--- src/rtl/fetch_unit_if.sv ---
// ---------------------------------------------------------------------------
// fetch_unit_if
// Bundles every non-clock, non-reset signal of the instruction fetch stage.
//   redirect_valid / redirect_pc   : PC redirect from the branch unit
//   imem_req_valid/ready/addr      : word fetch request to instruction memory
//   imem_rsp_valid / imem_rsp_data : 1-cycle response pulse from memory
//   inst_valid/ready/data/pc       : fetch queue head presented to decode
//   misalign_err                   : pulse when a redirect target is unaligned
// Modports:
//   master : the fetch unit itself
//   slave  : the surroundings (branch unit, memory, decode)
// ---------------------------------------------------------------------------
interface fetch_unit_if;
    logic        redirect_valid;
    logic [31:0] redirect_pc;
    logic        imem_req_valid;
    logic        imem_req_ready;
    logic [31:0] imem_req_addr;
    logic        imem_rsp_valid;
    logic [31:0] imem_rsp_data;
    logic        inst_valid;
    logic        inst_ready;
    logic [31:0] inst_data;
    logic [31:0] inst_pc;
    logic        misalign_err;

    modport master (
        input  redirect_valid, redirect_pc,
        input  imem_req_ready, imem_rsp_valid, imem_rsp_data,
        input  inst_ready,
        output imem_req_valid, imem_req_addr,
        output inst_valid, inst_data, inst_pc,
        output misalign_err
    );

    modport slave (
        output redirect_valid, redirect_pc,
        output imem_req_ready, imem_rsp_valid, imem_rsp_data,
        output inst_ready,
        input  imem_req_valid, imem_req_addr,
        input  inst_valid, inst_data, inst_pc,
        input  misalign_err
    );
endinterface

--- src/rtl/fetch_unit.sv ---
// ---------------------------------------------------------------------------
// fetch_unit
// Instruction fetch stage of the RV32 core. Owns the architectural fetch PC,
// issues one word fetch at a time to instruction memory, buffers returned
// instructions in a small {pc,inst} queue for decode, and restarts at the
// branch target on a redirect, discarding wrong-path work.
// Parameters:
//   RESET_PC : fetch PC loaded on reset
//   DEPTH    : fetch queue entries (power of 2, >= 2)
// Ports:
//   clk : clock, all state changes on the rising edge
//   rst : asynchronous active-high reset
//   bus : fetch_unit_if.master (redirect, imem request/response, decode side)
// ---------------------------------------------------------------------------
module fetch_unit #(
    parameter logic [31:0] RESET_PC = 32'h0000_0000,
    parameter int          DEPTH    = 2
) (
    input  logic         clk,
    input  logic         rst,
    fetch_unit_if.master bus
);
    localparam int PTR_W = $clog2(DEPTH);
    localparam int CNT_W = PTR_W + 1;
    localparam logic [CNT_W-1:0] FULL = CNT_W'(DEPTH);

    // REQ: may issue a request. WAIT: a good request is in flight.
    // DRAIN: an in-flight request became wrong-path; its response is dropped.
    typedef enum logic [1:0] {REQ, WAIT, DRAIN} state_t;

    state_t           state;
    logic [31:0]      fetch_pc;
    logic             misalign_q;
    logic [CNT_W-1:0] count;
    logic [PTR_W-1:0] rd_ptr;
    logic [PTR_W-1:0] wr_ptr;
    logic [31:0]      pc_mem   [DEPTH];
    logic [31:0]      inst_mem [DEPTH];
    logic             handshake;
    logic             push;
    logic             pop;

    // A request goes out only when a queue slot is guaranteed free for its
    // response, so a push can never overflow. Reset gates it so nothing is
    // requested while rst is held.
    assign bus.imem_req_valid = !rst && (state == REQ) && (count < FULL);
    assign bus.imem_req_addr  = fetch_pc;
    assign bus.inst_valid     = (count != '0);
    assign bus.inst_data      = inst_mem[rd_ptr];
    assign bus.inst_pc        = pc_mem[rd_ptr];
    assign bus.misalign_err   = misalign_q;

    // A redirect voids both the push of a returning response and any pop
    // decode attempts in the same cycle.
    assign handshake = bus.imem_req_valid && bus.imem_req_ready;
    assign push      = !bus.redirect_valid && (state == WAIT) && bus.imem_rsp_valid;
    assign pop       = !bus.redirect_valid && bus.inst_valid && bus.inst_ready;

    // Fetch control FSM: owns fetch_pc and the misalign pulse. A redirect
    // always wins; if a request is still in flight the FSM goes to DRAIN so
    // the stale response is swallowed, otherwise straight back to REQ.
    always_ff @(posedge clk or posedge rst) begin
        if (rst) begin
            state      <= REQ;
            fetch_pc   <= RESET_PC;
            misalign_q <= 1'b0;
        end else begin
            misalign_q <= 1'b0;
            if (bus.redirect_valid) begin
                fetch_pc   <= {bus.redirect_pc[31:2], 2'b00};
                misalign_q <= (bus.redirect_pc[1:0] != 2'b00);
                case (state)
                    REQ:     state <= handshake ? DRAIN : REQ;
                    WAIT:    state <= bus.imem_rsp_valid ? REQ : DRAIN;
                    DRAIN:   state <= bus.imem_rsp_valid ? REQ : DRAIN;
                    default: state <= REQ;
                endcase
            end else begin
                case (state)
                    REQ: begin
                        if (handshake) begin
                            state <= WAIT;
                        end
                    end
                    WAIT: begin
                        if (bus.imem_rsp_valid) begin
                            fetch_pc <= fetch_pc + 32'd4;
                            state    <= REQ;
                        end
                    end
                    DRAIN: begin
                        if (bus.imem_rsp_valid) begin
                            state <= REQ;
                        end
                    end
                    default: state <= REQ;
                endcase
            end
        end
    end

    // Fetch queue: circular buffer of {pc,inst}. The head is read straight
    // out of storage, which is cleared on reset so inst_data/inst_pc start
    // at zero. A redirect flushes by rewinding both pointers.
    always_ff @(posedge clk or posedge rst) begin
        if (rst) begin
            count  <= '0;
            rd_ptr <= '0;
            wr_ptr <= '0;
            for (int i = 0; i < DEPTH; i++) begin
                pc_mem[i]   <= '0;
                inst_mem[i] <= '0;
            end
        end else if (bus.redirect_valid) begin
            count  <= '0;
            rd_ptr <= '0;
            wr_ptr <= '0;
        end else begin
            if (push) begin
                pc_mem[wr_ptr]   <= fetch_pc;
                inst_mem[wr_ptr] <= bus.imem_rsp_data;
                wr_ptr           <= wr_ptr + 1'b1;
            end
            if (pop) begin
                rd_ptr <= rd_ptr + 1'b1;
            end
            count <= count + CNT_W'(push) - CNT_W'(pop);
        end
    end
endmodule

--- src/flat_wrapper.sv ---
// flat-port wrapper written by rule: the top's interface ports become plain ports
module fetch_unit_flat 
#(
    parameter logic [31:0] RESET_PC = 32'h0000_0000,
    parameter int          DEPTH    = 2
)
  (clk, rst, bus_redirect_valid, bus_redirect_pc, bus_imem_req_ready, bus_imem_rsp_valid, bus_imem_rsp_data, bus_inst_ready, bus_imem_req_valid, bus_imem_req_addr, bus_inst_valid, bus_inst_data, bus_inst_pc, bus_misalign_err);
  fetch_unit_if bus_i ();
  input  logic clk;
  input  logic rst;
  input wire logic [$bits(bus_i.redirect_valid)-1:0] bus_redirect_valid;
  input wire logic [$bits(bus_i.redirect_pc)-1:0] bus_redirect_pc;
  input wire logic [$bits(bus_i.imem_req_ready)-1:0] bus_imem_req_ready;
  input wire logic [$bits(bus_i.imem_rsp_valid)-1:0] bus_imem_rsp_valid;
  input wire logic [$bits(bus_i.imem_rsp_data)-1:0] bus_imem_rsp_data;
  input wire logic [$bits(bus_i.inst_ready)-1:0] bus_inst_ready;
  output wire logic [$bits(bus_i.imem_req_valid)-1:0] bus_imem_req_valid;
  output wire logic [$bits(bus_i.imem_req_addr)-1:0] bus_imem_req_addr;
  output wire logic [$bits(bus_i.inst_valid)-1:0] bus_inst_valid;
  output wire logic [$bits(bus_i.inst_data)-1:0] bus_inst_data;
  output wire logic [$bits(bus_i.inst_pc)-1:0] bus_inst_pc;
  output wire logic [$bits(bus_i.misalign_err)-1:0] bus_misalign_err;
  assign bus_i.redirect_valid = bus_redirect_valid;
  assign bus_i.redirect_pc = bus_redirect_pc;
  assign bus_i.imem_req_ready = bus_imem_req_ready;
  assign bus_i.imem_rsp_valid = bus_imem_rsp_valid;
  assign bus_i.imem_rsp_data = bus_imem_rsp_data;
  assign bus_i.inst_ready = bus_inst_ready;
  assign bus_imem_req_valid = bus_i.imem_req_valid;
  assign bus_imem_req_addr = bus_i.imem_req_addr;
  assign bus_inst_valid = bus_i.inst_valid;
  assign bus_inst_data = bus_i.inst_data;
  assign bus_inst_pc = bus_i.inst_pc;
  assign bus_misalign_err = bus_i.misalign_err;
  fetch_unit #(.RESET_PC(RESET_PC), .DEPTH(DEPTH)) u_core (.clk(clk), .rst(rst), .bus(bus_i));
endmodule
--- config.mk ---
export PLATFORM = asap7
export DESIGN_NAME = fetch_unit_flat
export DESIGN_NICKNAME = d
export VERILOG_FILES = /design/src/rtl/fetch_unit_if.sv /design/src/rtl/fetch_unit.sv /design/src/flat_wrapper.sv
export SDC_FILE = /design/constraint.sdc
export NUM_CORES = 1
export LEC_CHECK = 0
export ABC_AREA = 1
export BUFFER_PORTS_ARGS = -buffer_cell BUFx2_ASAP7_75t_R
export CAP_MARGIN = 5
export CORE_UTILIZATION = 45
export CORNER = WC
export CTS_BUF_LIST = BUFx8_ASAP7_75t_R
export DETAILED_ROUTE_END_ITERATION = 16
export GPL_TIMING_DRIVEN = 0
export HOLD_SLACK_MARGIN = 3.0
export PLACE_DENSITY = 0.7
export SLEW_MARGIN = 15
export SYNTH_ARGS = -nofsm -noshare
export SYNTH_HDL_FRONTEND = slang
export SYNTH_SLANG_ARGS = --single-unit
--- constraint.sdc ---
# times in ps, capacitances in fF
create_clock -name clk -period 1460 [get_ports clk]
set_input_delay 292 -clock clk [delete_from_list [all_inputs] [get_ports clk]]
set_output_delay 292 -clock clk [all_outputs]
set_load 1 [all_outputs]
--- asap7_excerpts/config.mk ---
# From asap7/config.mk (excerpt)
# The design's config.mk overrides what is set with ?=.
export DONT_USE_CELLS          = *x1p*_ASAP7* *xp*_ASAP7*
export DONT_USE_CELLS          += SDF* ICG*
export PLACE_DENSITY ?= 0.60
export MIN_ROUTING_LAYER       ?= M2
export MIN_CLK_ROUTING_LAYER   ?= M4
export MAX_ROUTING_LAYER       ?= M7
--- asap7_excerpts/tech.lef ---
# From asap7/lef/asap7_tech_1x_201209.lef (excerpt)
LAYER M2
  TYPE ROUTING ;
  DIRECTION HORIZONTAL ;
  WIDTH 0.018 ;
  PITCH 0.045 0.036 ;
END M2
LAYER M3
  TYPE ROUTING ;
  DIRECTION VERTICAL ;
  PITCH 0.036 ;
  WIDTH 0.018 ;
END M3
LAYER M4
  TYPE ROUTING ;
  DIRECTION HORIZONTAL ;
  PITCH 0.048 ;
  WIDTH 0.024 ;
END M4
LAYER M5
  TYPE ROUTING ;
  DIRECTION VERTICAL ;
  PITCH 0.048 ;
  WIDTH 0.024 ;
END M5
LAYER M6
  TYPE ROUTING ;
  DIRECTION HORIZONTAL ;
  PITCH 0.064 ;
  WIDTH 0.032 ;
END M6
LAYER M7
  TYPE ROUTING ;
  DIRECTION VERTICAL ;
  PITCH 0.064 ;
  WIDTH 0.032 ;
  TYPE ROUTING ;
  DIRECTION VERTICAL ;
END M7
# From asap7/lef/asap7sc7p5t_28_R_1x_220121a.lef (excerpt)
SITE asap7sc7p5t
  CLASS CORE ;
  SIZE 0.054 BY 0.270 ;
END asap7sc7p5t
--- asap7_excerpts/setRC.tcl ---
# From asap7/setRC.tcl (excerpt)
# Resistance in kohm and capacitance in fF, per um of wire. Final timing uses extracted values instead.
set_layer_rc -layer M2 -resistance 4.62311E-02 -capacitance 1.84542E-01
set_layer_rc -layer M3 -resistance 3.63251E-02 -capacitance 1.53955E-01
set_layer_rc -layer M4 -resistance 2.03083E-02 -capacitance 1.89434E-01
set_layer_rc -layer M5 -resistance 1.93005E-02 -capacitance 1.71593E-01
set_layer_rc -layer M6 -resistance 1.18619E-02 -capacitance 1.76146E-01
set_layer_rc -layer M7 -resistance 1.25311E-02 -capacitance 1.47030E-01
set_wire_rc -signal -resistance 3.23151E-02 -capacitance 1.73323E-01
set_wire_rc -clock -resistance 5.13971E-02 -capacitance 1.44549E-01
--- asap7_excerpts/cells.lib ---
/* Excerpt of the cell library that the flow read, with its values unchanged. It holds, for a
   selection of cell families, the type with the most instances after synthesis of run 1. It also
   covers part of the worst setup path after synthesis of run 1. Delay tables are given for some
   arcs of that path. Units and nominal conditions, the same in each file, are given once. Other
   cells, attributes and tables are omitted. */
/* asap7/lib/NLDM/asap7sc7p5t_AO_RVT_SS_nldm_211120.lib.gz */
library (asap7sc7p5t_AO_RVT_SS_nldm_211120) {
  delay_model : table_lookup;
  capacitive_load_unit (1,ff);
  leakage_power_unit : "1pW";
  time_unit : "1ps";
  voltage_unit : "1V";
  input_threshold_pct_fall : 50;
  input_threshold_pct_rise : 50;
  nom_temperature : 100;
  nom_voltage : 0.63;
  output_threshold_pct_fall : 50;
  output_threshold_pct_rise : 50;
  slew_lower_threshold_pct_fall : 10;
  slew_lower_threshold_pct_rise : 10;
  slew_upper_threshold_pct_fall : 90;
  slew_upper_threshold_pct_rise : 90;
  operating_conditions (PVT_0P63V_100C) {
    process : 1;
    temperature : 100;
    voltage : 0.63;
  }
  cell (AO21x2_ASAP7_75t_R) {
    area : 0.10206;
    leakage_power () {
      value : 2239.41;
    }
    pin (Y) {
      direction : output;
      function : "(A1 * A2) + (B)";
      max_capacitance : 92.16;
    }
    pin (A1) {
      direction : input;
      capacitance : 0.514953;
    }
    pin (A2) {
      direction : input;
      capacitance : 0.529686;
    }
    pin (B) {
      direction : input;
      capacitance : 0.530288;
    }
  }
}
/* asap7/lib/NLDM/asap7sc7p5t_INVBUF_RVT_SS_nldm_220122.lib.gz */
library (asap7sc7p5t_INVBUF_RVT_SS_nldm_211120) {
  lu_table_template (delay_template_7x7_x1) {
    variable_1 : input_net_transition;
    variable_2 : total_output_net_capacitance;
  }
  cell (BUFx2_ASAP7_75t_R) {
    area : 0.0729;
    pin (Y) {
      direction : output;
      function : "A";
      max_capacitance : 92.16;
      timing () {
        related_pin : "A";
        timing_sense : positive_unate;
        timing_type : combinational;
        cell_rise (delay_template_7x7_x1) {
          index_1 ("5, 10, 20, 40, 80, 160, 320");
          index_2 ("1.44, 2.88, 5.76, 11.52, 23.04, 46.08, 92.16");
          values ( \
            "24.4071, 29.7048, 39.3654, 58.0474, 95.0163, 168.819, 316.285", \
            "26.3042, 31.6256, 41.1868, 59.9505, 96.839, 170.67, 318.201", \
            "29.897, 35.1704, 44.8399, 63.53, 100.531, 174.337, 321.807", \
            "36.702, 41.9959, 51.6744, 70.2806, 107.291, 181.112, 328.579", \
            "46.8935, 52.3365, 62.1418, 80.8792, 117.768, 191.583, 339.081", \
            "60.9308, 66.7068, 76.5867, 95.437, 132.318, 205.994, 353.48", \
            "79.8397, 86.3696, 96.8407, 115.442, 152.355, 226.391, 373.977" \
          );
        }
      }
    }
    pin (A) {
      direction : input;
      capacitance : 0.5065;
    }
  }
  cell (INVx1_ASAP7_75t_R) {
    area : 0.04374;
    pin (Y) {
      direction : output;
      function : "!A";
      max_capacitance : 46.08;
      timing () {
        related_pin : "A";
        timing_sense : negative_unate;
        timing_type : combinational;
        cell_rise (delay_template_7x7_x1) {
          index_1 ("5, 10, 20, 40, 80, 160, 320");
          index_2 ("0.72, 1.44, 2.88, 5.76, 11.52, 23.04, 46.08");
          values ( \
            "9.93603, 14.6233, 23.8787, 42.3144, 79.1168, 152.711, 299.817", \
            "11.7055, 16.4251, 25.6911, 44.1006, 80.8881, 154.471, 301.598", \
            "15.21, 20.0288, 29.3156, 47.7034, 84.4857, 158.116, 305.027", \
            "20.1677, 26.8262, 36.9058, 55.3468, 92.0173, 165.379, 312.396", \
            "26.7299, 36.0015, 49.924, 70.5385, 107.323, 180.453, 327.172", \
            "35.0102, 47.861, 67.3146, 96.2208, 137.845, 211.234, 357.597", \
            "45.5214, 63.2034, 89.6068, 130.32, 188.379, 272.288, 419.513" \
          );
        }
      }
    }
    pin (A) {
      direction : input;
      capacitance : 0.578766;
    }
  }
}
/* asap7/lib/NLDM/asap7sc7p5t_SEQ_RVT_SS_nldm_220123.lib */
library (asap7sc7p5t_SEQ_RVT_SS_nldm_220123) {
  cell (DFFASRHQNx1_ASAP7_75t_R) {
    area : 0.37908;
    leakage_power () {
      value : 4004.39;
    }
    pin (QN) {
      direction : output;
      function : "IQN";
      max_capacitance : 46.08;
    }
    pin (CLK) {
      direction : input;
      capacitance : 0.433982;
    }
    pin (D) {
      direction : input;
      capacitance : 0.527811;
    }
    pin (RESETN) {
      direction : input;
      capacitance : 0.704025;
    }
    pin (SETN) {
      direction : input;
      capacitance : 1.02641;
    }
    ff (IQN,IQNN) {
      clear : "!SETN";
      clocked_on : "CLK";
      next_state : "!D";
      preset : "!RESETN";
    }
  }
}
/* asap7/lib/NLDM/asap7sc7p5t_SIMPLE_RVT_SS_nldm_211120.lib.gz */
library (asap7sc7p5t_SIMPLE_RVT_SS_nldm_211120) {
  lu_table_template (delay_template_7x7_x1) {
    variable_1 : input_net_transition;
    variable_2 : total_output_net_capacitance;
  }
  cell (AND3x1_ASAP7_75t_R) {
    area : 0.08748;
    pin (Y) {
      direction : output;
      function : "(A * B * C)";
      max_capacitance : 46.08;
      timing () {
        related_pin : "C";
        timing_sense : positive_unate;
        timing_type : combinational;
        cell_rise (delay_template_7x7_x1) {
          index_1 ("5, 10, 20, 40, 80, 160, 320");
          index_2 ("0.72, 1.44, 2.88, 5.76, 11.52, 23.04, 46.08");
          values ( \
            "34.1671, 40.0659, 50.325, 69.287, 106.292, 179.949, 327.05", \
            "35.3801, 41.2775, 51.5243, 70.4893, 107.495, 181.143, 328.236", \
            "37.4584, 43.3285, 53.571, 72.5493, 109.565, 183.218, 330.315", \
            "41.2338, 47.1267, 57.3482, 76.3289, 113.352, 187.009, 334.128", \
            "47.3412, 53.3992, 63.8947, 83.0765, 120.132, 193.68, 340.797", \
            "56.6691, 63.0106, 73.7099, 93.0475, 130.483, 204.179, 351.303", \
            "70.0145, 76.8904, 88.2058, 107.824, 145.312, 219.354, 366.719" \
          );
        }
      }
    }
    pin (A) {
      direction : input;
      capacitance : 0.548668;
    }
    pin (B) {
      direction : input;
      capacitance : 0.511133;
    }
    pin (C) {
      direction : input;
      capacitance : 0.510343;
    }
  }
  cell (NOR2x1_ASAP7_75t_R) {
    area : 0.08748;
    leakage_power () {
      value : 1352.53;
    }
    pin (Y) {
      direction : output;
      function : "(!A * !B)";
      max_capacitance : 46.08;
    }
    pin (A) {
      direction : input;
      capacitance : 0.940205;
    }
    pin (B) {
      direction : input;
      capacitance : 0.955654;
    }
  }
}
# Word-level counts from Yosys, hierarchy flattened
# Index checks and enable logic that the tools add are counted.
# W data, S select, Z words.
[classes]
addsub = 5
magnitude_cmp = 4
n_eq_ne = 4
muxes = 26
bitwise_logic = 3
reduce_logical = 21
[ops]
columns = ["operator", "count"]
rows = [
  ["$mux W32", 10],
  ["$bwmux W64", 2],
  ["$add A32 B3 Y32 const B", 1],
  ["$demux W32 S1", 1],
  ["$mux W2", 6],
  ["$reduce_bool A2 Y1", 6],
  ["$logic_and A1 B1 Y1", 8],
  ["$pmux W2 S2", 2],
  ["$reduce_and A2 Y1", 3],
  ["$mux W1", 5],
  ["$ge A2 B2 Y1 const B", 2],
  ["$not A1 Y2", 2],
  ["$ne A3 B1 Y1 const B", 1],
  ["$ne A3 B2 Y1 const B", 1],
  ["$add A1 B1 Y1 const B", 2],
  ["$add A2 B1 Y2", 1],
  ["$eq A2 B1 Y1 const B", 1],
  ["$eq A2 B2 Y1 const B", 1],
  ["$logic_not A1 Y1", 2],
  ["$logic_not A2 Y1", 1],
  ["$lt A2 B1 Y1 const B", 1],
  ["$lt A2 B2 Y1 const B", 1],
  ["$reduce_or A2 Y1", 1],
  ["$sub A2 B1 Y2", 1],
  ["$not A1 Y1", 1],
]
[totals]
reg_bits = 167
inputBits = 70
out_inout_bits = 99
wordCells = 73

# Logic depth before layout (Yosys ltp)
# Gate-level depths: netlist of run 1.
[depth]
depth_word = 7
ltp_mapped = 8
mapped_depth_nobuf = 7

# Worst setup path after synthesis of run 1
# No wires, ideal clock.
[synth_path]
kind = "in2out"
startpoint = "input rst"
endpoint = "output bus_imem_req_valid"
arrival_ps = 1238.9
t_required_ps = 1168.0
setup_slack_ps = -70.9
cell_stages = 3
n_path_buf = 1
path_cell_list = "INVx1 AND3x1 BUFx2"
[synth_via]
elab_chain_len = 3
[synth_rtl]
columns = ["element", "line_no", "source"]
rows = [
  ["start, declared", "flat_wrapper.sv:10", "input logic rst;"],
  ["$logic_not A1 Y1 (no source line)", "-", ""],
  ["$logic_and A1 B1 Y1 (2 in a row)", "fetch_unit.sv:46", "assign bus.imem_req_valid = !rst && (state == REQ) && (count < FULL);"],
  ["end, declared", "flat_wrapper.sv:17", "output wire logic [$bits(bus_i.imem_req_valid)-1:0] bus_imem_req_valid;"],
]
# No other way between the ends.

# Worst setup path in the final report of run 1
# Same ends and word-level chain as after synthesis.

# Use of the excerpt's cells after synthesis of run 1
[synth_cells_by_type]
columns = ["cell_type", "count", "total_area_um2"]
rows = [
  ["NOR2x1", 233, 20.383],
  ["DFFASRHQNx1", 161, 61.032],
  ["AO21x2", 110, 11.227],
  ["INVx1", 99, 4.330],
  ["BUFx2", 24, 1.750],
  ["AND3x1", 6, 0.525],
  ["other types (28)", 281, 31.814],
  ["all cells", 914, 131.060],
]

# Worst setup path after synthesis of run 1, arc by arc
# No wires, ideal clock.
[synth_launch]
kind = "in2out"
port_arrival_ps = 292.0
[synth_arcs]
columns = ["cell_type", "pins", "edge_in_out", "in_slew_ps", "load_fF", "arc_delay_ps", "out_arrival_ps"]
rows = [
  ["INVx1", "A->Y", "fall->rise", 0.0, 113.86, 730.7, 1022.7],
  ["AND3x1", "C->Y", "rise->rise", 1608.8, 0.51, 174.2, 1196.9],
  ["BUFx2", "A->Y", "rise->rise", 53.5, 1.92, 41.9, 1238.9],
]
[synth_path_end]
arrival_ps = 1238.9
t_required_ps = 1168.0
setup_slack_ps = -70.9

==> results of run 1 <==
-- state kept, by name, summed over array words and instances, names as in the netlist --
register                  count
u_core.count                  2
u_core.bus.misalign_err       1
u_core.rd_ptr                 1
u_core.bus.imem_req_addr     30
u_core.wr_ptr                 1
u_core.state                  2
u_core.pc_mem                60
u_core.inst_mem              64
-- area by class of cell --
| class | count | area [sq um] |
|---|---|---|
| Inverter | 102 | 4.59 |
| Fill cell | 1583 | 126 |
| Multi-Input combinational cell | 590 | 57.7 |
| Tap cell | 124 | 3.62 |
| Sequential cell | 161 | 61.0 |
| Buffer | 59 | 7.76 |
| Tie cell | 165 | 7.22 |
| Clock inverter | 12 | 0.889 |
| Clock buffer | 17 | 2.97 |
| Timing Repair Buffer | 166 | 13.1 |
-- cell usage after synthesis (all sizes together) --
| cell | number | share of area, % |
|---|---|---|
| AOI22 | 16 | 1.8 |
| OA21 | 4 | 0.31 |
| AND2 | 13 | 0.87 |
| AO221 | 2 | 0.22 |
| NOR2 | 235 | 16 |
| NAND3 | 3 | 0.37 |
| NAND2 | 41 | 2.8 |
| INV | 102 | 3.4 |
| AND4 | 3 | 0.23 |
| TIEHI | 1 | 0.033 |
| AOI21 | 5 | 0.44 |
| TIELO | 1 | 0.033 |
| AO22 | 12 | 1.2 |
| OR3 | 3 | 0.20 |
| DFFASRHQN | 161 | 47 |
| OAI22 | 1 | 0.11 |
| XNOR2 | 1 | 0.12 |
| NOR3 | 1 | 0.12 |
| AO21 | 201 | 15 |
| BUF | 59 | 5.9 |
| XOR2 | 13 | 1.6 |
| OAI21 | 27 | 2.4 |
| OR2 | 1 | 0.067 |
| AND3 | 8 | 0.71 |
-- worst min-delay path by stage --
stage / to / cells past startpoint / from / slack, ps
4_1_cts: u_core.pc_mem[59]$_DFFE_PP0P_ / 2 / u_core.pc_mem[59]$_DFFE_PP0P_ / 111
3_3_place_gp: u_core.pc_mem[61]$_DFFE_PP0P_ / 2 / u_core.pc_mem[61]$_DFFE_PP0P_ / 110
5_1_grt: u_core.pc_mem[50]$_DFFE_PP0P_ / 2 / u_core.pc_mem[50]$_DFFE_PP0P_ / 114
2_1_floorplan: u_core.pc_mem[58]$_DFFE_PP0P_ / 2 / u_core.pc_mem[58]$_DFFE_PP0P_ / 107
3_5_place_dp: u_core.pc_mem[59]$_DFFE_PP0P_ / 2 / u_core.pc_mem[59]$_DFFE_PP0P_ / 111
6_report: u_core.pc_mem[54]$_DFFE_PP0P_ / 2 / u_core.pc_mem[54]$_DFFE_PP0P_ / 111
-- power by group --
| part | leakage (nW) | switching [mW] | internal, mW |
|---|---|---|---|
| Combinational | 1210 | 0.0488 | 0.0663 |
| Clock | 69.2 | 0.0360 | 0.0334 |
| Sequential | 429 | 0.0173 | 0.125 |
| Total | 1710 | 0.102 | 0.224 |
-- per-layer routing --
| metal | share of wire, % | vias up | global-route usage (%) |
|---|---|---|---|
| M1 | - | 3440 | - |
| M6 | 0 | 0 | 0 |
| M3 | 48 | 548 | 19.0 |
| M2 | 38 | 4850 | 23.5 |
| M7 | 0 | - | 0 |
| M5 | 2.5 | 0 | 2.04 |
| M4 | 11 | 86 | 2.75 |
-- cell usage in the layout, fill, tap and decap left out, types with 3 or more instances in the layout --
cell / n
AND4x1: 3
AND3x1: 6
BUFx12f: 10
AND2x2: 13
OR3x1: 3
BUFx6f: 20
XOR2x2: 13
NOR2x1: 233
AO21x2: 110
DFFASRHQNx1: 161
TIELOx1: 4
NAND3x1: 3
INVx2: 4
AOI22x1: 16
INVx1: 100
BUFx8: 17
INVx3: 5
BUFx2: 187
OA21x2: 4
BUFx3: 4
AOI21x1: 5
AO21x1: 91
TIEHIx1: 161
AO22x1: 12
OAI21x1: 27
NAND2x1: 39
-- cells by family (layout without fill, tap and decap cells) --
kind of cell | after synthesis | count (layout) | share of synthesized area, %
compound gates | 268 | 268 | 21.1
xor+xnor | 14 | 14 | 1.71
buf+inv | 161 | 356 | 9.37
flops | 161 | 161 | 46.6
other cells | 2 | 165 | 0.0667
simple gates | 308 | 308 | 21.2
-- per-stage QoR --
stage / util, % / setup WS, ps
after floorplan: - / 364
after global placement: 54.0 / 170
after detailed placement: 54.4 / 556
after CTS: 55.8 / 555
after global routing: 55.8 / 523
final: 55.8 / 544
-- worst min-delay path, delay by kind of cell, from the launching register on --
kind / cells / cell delay [ps]
simple gates: 1 / 22
flops: 1 / 86
compound gates: 1 / 27
==> run metrics, run 1 <==
status=complete, no violations; Crit path required time=1168 ps; Worst-path clk slew=between 20 and 25 ps; RSZ-0062 raised after global routing=false; Clock Latency Late Sink=approximately 92 ps; post-CTS sizing=0; CP most frequent cell=BUFx2; antenna fix cells=0; DR WL M4=309 um; Clock Sinks=161; GPL Wtd Cong=~0.54; Layout Nets=1,332; average wire per standard cell=2.02 um; area delta synth->final=21.2%; Max Root-Sink Buffers=2; setup TNS=0 ps; Initial Util=approximately 46%; post-route cell area=approximately 160 sq um; R2R setup slack=around 1100 ps; Critical Path End=bus_imem_req_valid; worst-path fanout max=46; grt ovf=0; Synthesis Warnings=1; Hold Violations, Final=0; WP data arrival=roughly 620 ps; Cell Area, Synth=between 100 and 150 sq um; Avg Cell Area, Syn=0.143 sq um; vias in the first global route=8,337; Reg2Reg Capture Point=u_core.inst_mem[36]$_DFFE_PP0P_; CTS Buf Count=17; Worst slew margin=between 60% and 70%; chip height=~19 um; period utilisation layout=approximately 63%; DP Cell Count=between 1,000 and 1,500; sequential element share of the synthesized area=a little under half; Post CTS Setup Buffer Count=0; Total Wirelength=between 2 and 3 mm; total power=around 330 uW; Antenna Nets Post-Route=0; f_max=approximately 1100 MHz; Final Critical Period=just over 900 ps; Clock Tree Root=BUFx8; critical setup path kind=input port to output port; pin count of the biggest net entering global routing=47; DP HPWL=2.13 mm; Worst path depth=7; hold crit path type=flop to flop; DRT Pass-1 Iters=4; Worst Hold Slack=roughly 110 ps; Critical Path Source=rst; non-filler instance count after layout=~1,400; vias per inst=~6.4; DRC violations left=0; CTS tree=built; H-tree levels=4; cell leakage power=1710 nW; Slowest-stage cell, CP=BUFx16f; max_cap viols=0; slowest cell delay on critical path=approximately 60 ps; die area=roughly 360 sq um; number of setup violations in the final report=0; clk_skew=between 7 and 8 ps; Hold-fix buffers, CTS=0; Cell Area, Placed=about 150 sq um; Worst VDD drop=0.758 mV; CP Launch Type=input port; Via Count=roughly 8,900; PD cells=2070 nW/um^2; DR WL M3=between 1 and 1.5 mm; crit-path cells=BUFx2, INVx6, BUFx16f, BUFx24, AND3x1, BUFx2, BUFx2; die width=roughly 19 um; area of the core=about 280 sq um; num ports=roughly 170; global-route usage over all layers=under 10%; FF+latch count, synth=161; worst r2r src=u_core.state[0]$_DFFE_PP0P_; max-slew violations=0; Distinct cells, synth=34; IO Port Bufs=163; Worst Max-Slew Pin Slew=116 ps; row cnt=62; Critical Path End Type=output port; Buf/Inv on CP=6; R2R depth=8; first-pass GRT wire length=around 4.4 mm; DR iter-0 viols=roughly 160; Crit path max-delay family=buffers and inverters; proportion of layout cells with a drive suffix above 1=roughly a third; DRT M2 WL=1.08 mm; Gate Count Post-Synth=between 900 and 1,000
Power figures use the tool's default switching activity.
==> run 2, diff against run 1 <==
==> constraint.sdc (replaced) <==
# times in ps, capacitances in fF
create_clock -name clk -period 830 [get_ports clk]
set_input_delay 166 -clock clk [delete_from_list [all_inputs] [get_ports clk]]
set_output_delay 166 -clock clk [all_outputs]
set_load 1 [all_outputs]
==> run metrics, run 2 (synthesis results as in run 1) <==
Crit path required time=between 600 and 700 ps; DR WL M4=just over 300 um; area of the core=approximately 280 sq um; Post CTS Setup Buffer Count=0; Worst VDD drop=around 1.4 mV; H-tree levels=4; commonest non-fill, non-tap cells in the layout=233 x NOR2x1, 187 x BUFx2, 161 x DFFASRHQNx1, 161 x TIEHIx1, 110 x AO21x2; Clock Sinks=~160; antenna fix cells=0; max reg flops=64; proportion of layout cells with a drive suffix above 1=between 30% and 40%; max-slew violations=0; num ports=roughly 170; status=complete, no violations; CP Launch Type=flop; Clock Tree Root=BUFx8; Post-Place Worst Slack=about 230 ps; total power=slightly below 600 uW; hold crit path type=input port to flop; die width=~19 um; chip height=~19 um; global-route usage over all layers=9.58%; DP HPWL=~2.1 mm; non-filler instance count after layout=between 1,000 and 1,500; Layout Nets=approximately 1,300; die area=approximately 360 sq um; CTS Buf Count=17; area delta synth->final=21.2%; grt ovf=0; DR WL M3=approximately 1.4 mm; number of setup violations in the final report=0; Total Wirelength=approximately 2.8 mm; DR iter-0 viols=between 100 and 150; Worst slew margin=62.9%; setup ws final=around 210 ps; average wire per standard cell=2.02 um; Antenna Nets Post-Route=0; RSZ-0062 raised after global routing=false; row cnt=a little over 60; IO Port Bufs=approximately 160; vias in the first global route=~8,400; cell leakage power=approximately 1700 nW; critical setup path kind=flop to output port; DP Cell Count=about 1,400; WP data arrival=450 ps; max_cap viols=0; Layout Utilization=between 50% and 60%; Final Critical Period=between 600 and 700 ps; clk_skew=about 6.9 ps; commonest non-fill, non-tap cell in the layout=NOR2x1; CTS tree=built; Hold-fix buffers, CTS=0; first-pass GRT wire length=4.40 mm; worst-path fanout max=10; pin count of the biggest net entering global routing=between 60 and 70; Max Root-Sink Buffers=2; largest reg by FF count=u_core.inst_mem; DRT Pass-1 Iters=3; Critical Path End Type=output port; GPL Wtd Cong=0.536; Worst-path clk slew=27 ps; Worst Max-Slew Pin Slew=~120 ps; PD cells=around 3700 nW/um^2; Hold Violations, Final=0; post-CTS sizing=0; setup TNS=0 ps; Filler cells=around 1,600; vias per inst=approximately 6.5; Initial Util=a little under half; period utilisation layout=between 70% and 80%; Via Count=between 9,000 and 10,000; DRT M2 WL=1.08 mm; f_max=roughly 1600 MHz; DRC violations left=0; Clock Latency Late Sink=approximately 93 ps
[run 2: cell count changes in the layout (fill, tap and decap cells not counted)]
cell / previous run / this run
INVx4: 2 / 3
INVx8: 0 / 1
INVx2: 4 / 2
BUFx24: 2 / 1
INVx3: 5 / 7
BUFx8: 17 / 18
[run 2: worst paths after layout]
check | start | end | slack, ps | cells past startpoint
setup / recovery | u_core.rd_ptr$_DFFE_PP0P_ | bus_inst_pc[17] | 214 | 5
hold / removal | bus_redirect_pc[19] | u_core.bus.imem_req_addr[19]$_DFFE_PP0P_ | 98 | 3
setup reg to reg | u_core.state[0]$_DFFE_PP0P_ | u_core.pc_mem[4]$_DFFE_PP0P_ | 419 | 8
hold reg to reg | u_core.pc_mem[58]$_DFFE_PP0P_ | u_core.pc_mem[58]$_DFFE_PP0P_ | 110 | 2
max in group asynchronous | rst | u_core.pc_mem[50]$_DFFE_PP0P_ | 598 | 3
min in group asynchronous | rst | u_core.inst_mem[11]$_DFFE_PP0P_ | 103 | 2
[run 2: layout make-up]
cell class	count	area [sq um]	area share, %
well taps	124	3.62	2.28
inverters	102	4.62	2.91
plain buffers	59	7.76	4.88
flip-flops and latches	161	61.0	38.4
multi-input cells	590	57.7	36.3
tie cells	165	7.22	4.54
clock inverters	14	1.12	0.707
clock buffers	18	3.15	1.98
repair buffers	165	12.6	7.96
[run 2: routing by layer]
layer	share of wire [%]	GRT usage, %	up-vias
M7	0	0	-
M6	0	0	0
M5	2.9	2.34	0
M4	11	2.59	96
M3	48	18.9	590
M2	38	23.1	5001
M1	-	-	3441
[run 2: worst max-delay path: stages, from the launching register on]
cell and delay (ps):
DFFASRHQNx1 81, BUFx2 54, BUFx2 76, BUFx2 70, AO21x1 42, BUFx2 32
[run 2: per-stage QoR]
stage,instance area [sq um],hold slack [ps]
after floorplan,138,107
after global placement,154,110
after detailed placement,155,110
after CTS,159,95.2
after global routing,159,92.5
final,159,97.5
[run 2: power by group]
part / switching (mW) / internal, mW
combinational: 0.0863 / 0.116
sequential: 0.0304 / 0.219
clock: 0.0683 / 0.0633
==> run 3, diff against run 2 <==
--- a/config.mk
+++ b/config.mk
@@ -14,7 +14,7 @@
 export DETAILED_ROUTE_END_ITERATION = 16
 export GPL_TIMING_DRIVEN = 0
 export HOLD_SLACK_MARGIN = 3.0
-export PLACE_DENSITY = 0.7
+export PLACE_DENSITY = 0.67
 export SLEW_MARGIN = 15
 export SYNTH_ARGS = -nofsm -noshare
 export SYNTH_HDL_FRONTEND = slang
==> constraint.sdc (replaced) <==
# times in ps, capacitances in fF
create_clock -name clk -period 604 [get_ports clk]
set_input_delay 120.8 -clock clk [delete_from_list [all_inputs] [get_ports clk]]
set_output_delay 120.8 -clock clk [all_outputs]
set_load 1 [all_outputs]
==> run metrics, run 3 (synthesis results as in run 1) <==
CTS tree=built; Final Critical Period=between 500 and 600 ps; Via Count=between 9,000 and 10,000; Reg2Reg Capture Point=u_core.pc_mem[2]$_DFFE_PP0P_; Clock Tree Root=BUFx8; Clock Sinks=161; die area=363 sq um; Total Wirelength=between 2 and 3 mm; Antenna Nets Post-Route=0; first-pass GRT wire length=~4.4 mm; Hold-fix buffers, CTS=0; DP Cell Count=1,367; pin count of the biggest net entering global routing=55; Layout Utilization=56.2%; vias in the first global route=between 8,000 and 9,000; critical setup path kind=input port to output port; Initial Util=46.0%; CP most frequent cell=BUFx2; commonest non-fill, non-tap cells in the layout=233 x NOR2x1, 187 x BUFx2, 161 x DFFASRHQNx1, 161 x TIEHIx1, 110 x AO21x2; setup ws final=around 20 ps; WP data arrival=approximately 460 ps; Crit path required time=between 400 and 500 ps; Worst VDD drop=around 2.0 mV; CTS Buf Count=17; antenna fix cells=0; row cnt=62; non-filler instance count after layout=1,400; num ports=around 170; proportion of layout cells with a drive suffix above 1=32.1%; R2R depth=8; Crit path max-delay family=buffers and inverters; Worst Max-Slew Pin Slew=around 110 ps; worst r2r src=u_core.state[0]$_DFFE_PP0P_; Layout Nets=1,333; Worst slew margin=between 60% and 70%; sequential power share=42.4%; chip height=19.1 um; max reg flops=between 60 and 70; RSZ-0062 raised after global routing=false; PD cells=approximately 5100 nW/um^2; cell leakage power=between 1500 and 2000 nW; Clock power frac=a little under a quarter; area delta synth->final=22.2%; die width=between 15 and 20 um; slowest cell delay on critical path=just under 50 ps; Hold Violations, Final=0; max_cap viols=0; CP Launch Type=input port; setup TNS=0 ps; Cell Area, Placed=~150 sq um; combinational share of power=34.5%; post-CTS sizing=0; period utilisation layout=a little over nine tenths; switching part of the total=about a third; Clock Latency Late Sink=just over 90 ps; DP HPWL=~2.1 mm; GPL Wtd Cong=0.541; switching pwr=approximately 260 uW; IO Port Bufs=around 160; DR iter-0 viols=roughly 220; post-route cell area=roughly 160 sq um; R2R setup slack=~190 ps; Slowest-stage cell, CP=BUFx24; hold crit path type=input port to asynchronous set/reset pin; area of the core=between 200 and 300 sq um; status=complete, no violations; number of setup violations in the final report=0; worst-path fanout max=54; Worst-path clk slew=between 20 and 30 ps; f_max=roughly 1700 MHz; grt ovf=0; Int Pwr=550 uW; Max Root-Sink Buffers=2; Post CTS Setup Buffer Count=0; Post-Place Worst Slack=about 21 ps; largest reg by FF count=u_core.inst_mem; crit-path cells=BUFx2, INVx8, BUFx16f, BUFx16f, BUFx24, AND3x1, BUFx2, BUFx2; vias per inst=6.45; clk_skew=around 8 ps; Critical Path End Type=output port; Buf/Inv on CP=7; DRT Pass-1 Iters=2; global-route usage over all layers=9.59%; H-tree levels=4; commonest non-fill, non-tap cell in the layout=NOR2x1; max-slew violations=0; average wire per standard cell=~2.0 um; DRC violations left=0
-- run 3: cell types whose count changed in the layout (fill, tap and decap cells not counted), sizes merged --
cell	previous run	this run
BUF	242	244
CKINVDC	0	3
INV	116	113
-- run 3: final cells by class --
| class | instances | area [sq um] |
|---|---|---|
| Inverter | 102 | 4.62 |
| Clock inverter | 14 | 1.91 |
| Clock buffer | 18 | 3.15 |
| Buffer | 59 | 7.76 |
| Timing Repair Buffer | 167 | 13.1 |
| Multi-Input combinational cell | 590 | 57.7 |
| Tap cell | 124 | 3.62 |
| Fill cell | 1653 | 125 |
| Tie cell | 165 | 7.22 |
| Sequential cell | 161 | 61.0 |
-- run 3: worst register-to-register path, stage by stage, from the launching register on --
cell         delay [ps]
DFFASRHQNx1         108
INVx2                20
AND3x1               41
BUFx6f               35
AND3x4               43
BUFx12f              30
BUFx12f              37
BUFx12f              35
AO21x2               32
-- run 3: how the worst max path moves through the flow --
stage               from                 end  slack, ps  cells after the start
floorplan            rst  bus_imem_req_valid         67                      3
global placement     rst  bus_imem_req_valid        -67                      5
detailed placement   rst  bus_imem_req_valid         21                      8
CTS                  rst  bus_imem_req_valid         18                      8
global route         rst  bus_imem_req_valid          4                      8
finish               rst  bus_imem_req_valid         20                      8
-- run 3: power by group through the flow --
stage	clock network, mW	registers (mW)	logic, mW
after global routing	0.197	0.347	0.296
after CTS	0.189	0.343	0.282
after floorplan	0	0.344	0.198
final	0.187	0.343	0.279
after global placement	0	0.349	0.278
after detailed placement	0	0.348	0.281
-- run 3: metal layers --
metal,part of all wire (%),up-vias,global-route usage [%],wire length [um]
M1,-,3445,-,-
M2,39,4979,22.9,1100
M3,49,522,19.2,1380
M4,10,84,2.99,284
M5,2.4,0,1.86,68
M6,0,0,0,0
M7,0,-,0,0
-- run 3: metrics by stage --
stage	hold slack, ps	power, mW
2_1_floorplan	107	0.542
3_3_place_gp	111	0.626
3_5_place_dp	111	0.629
4_1_cts	45.1	0.814
5_1_grt	41.2	0.840
6_report	43.9	0.809
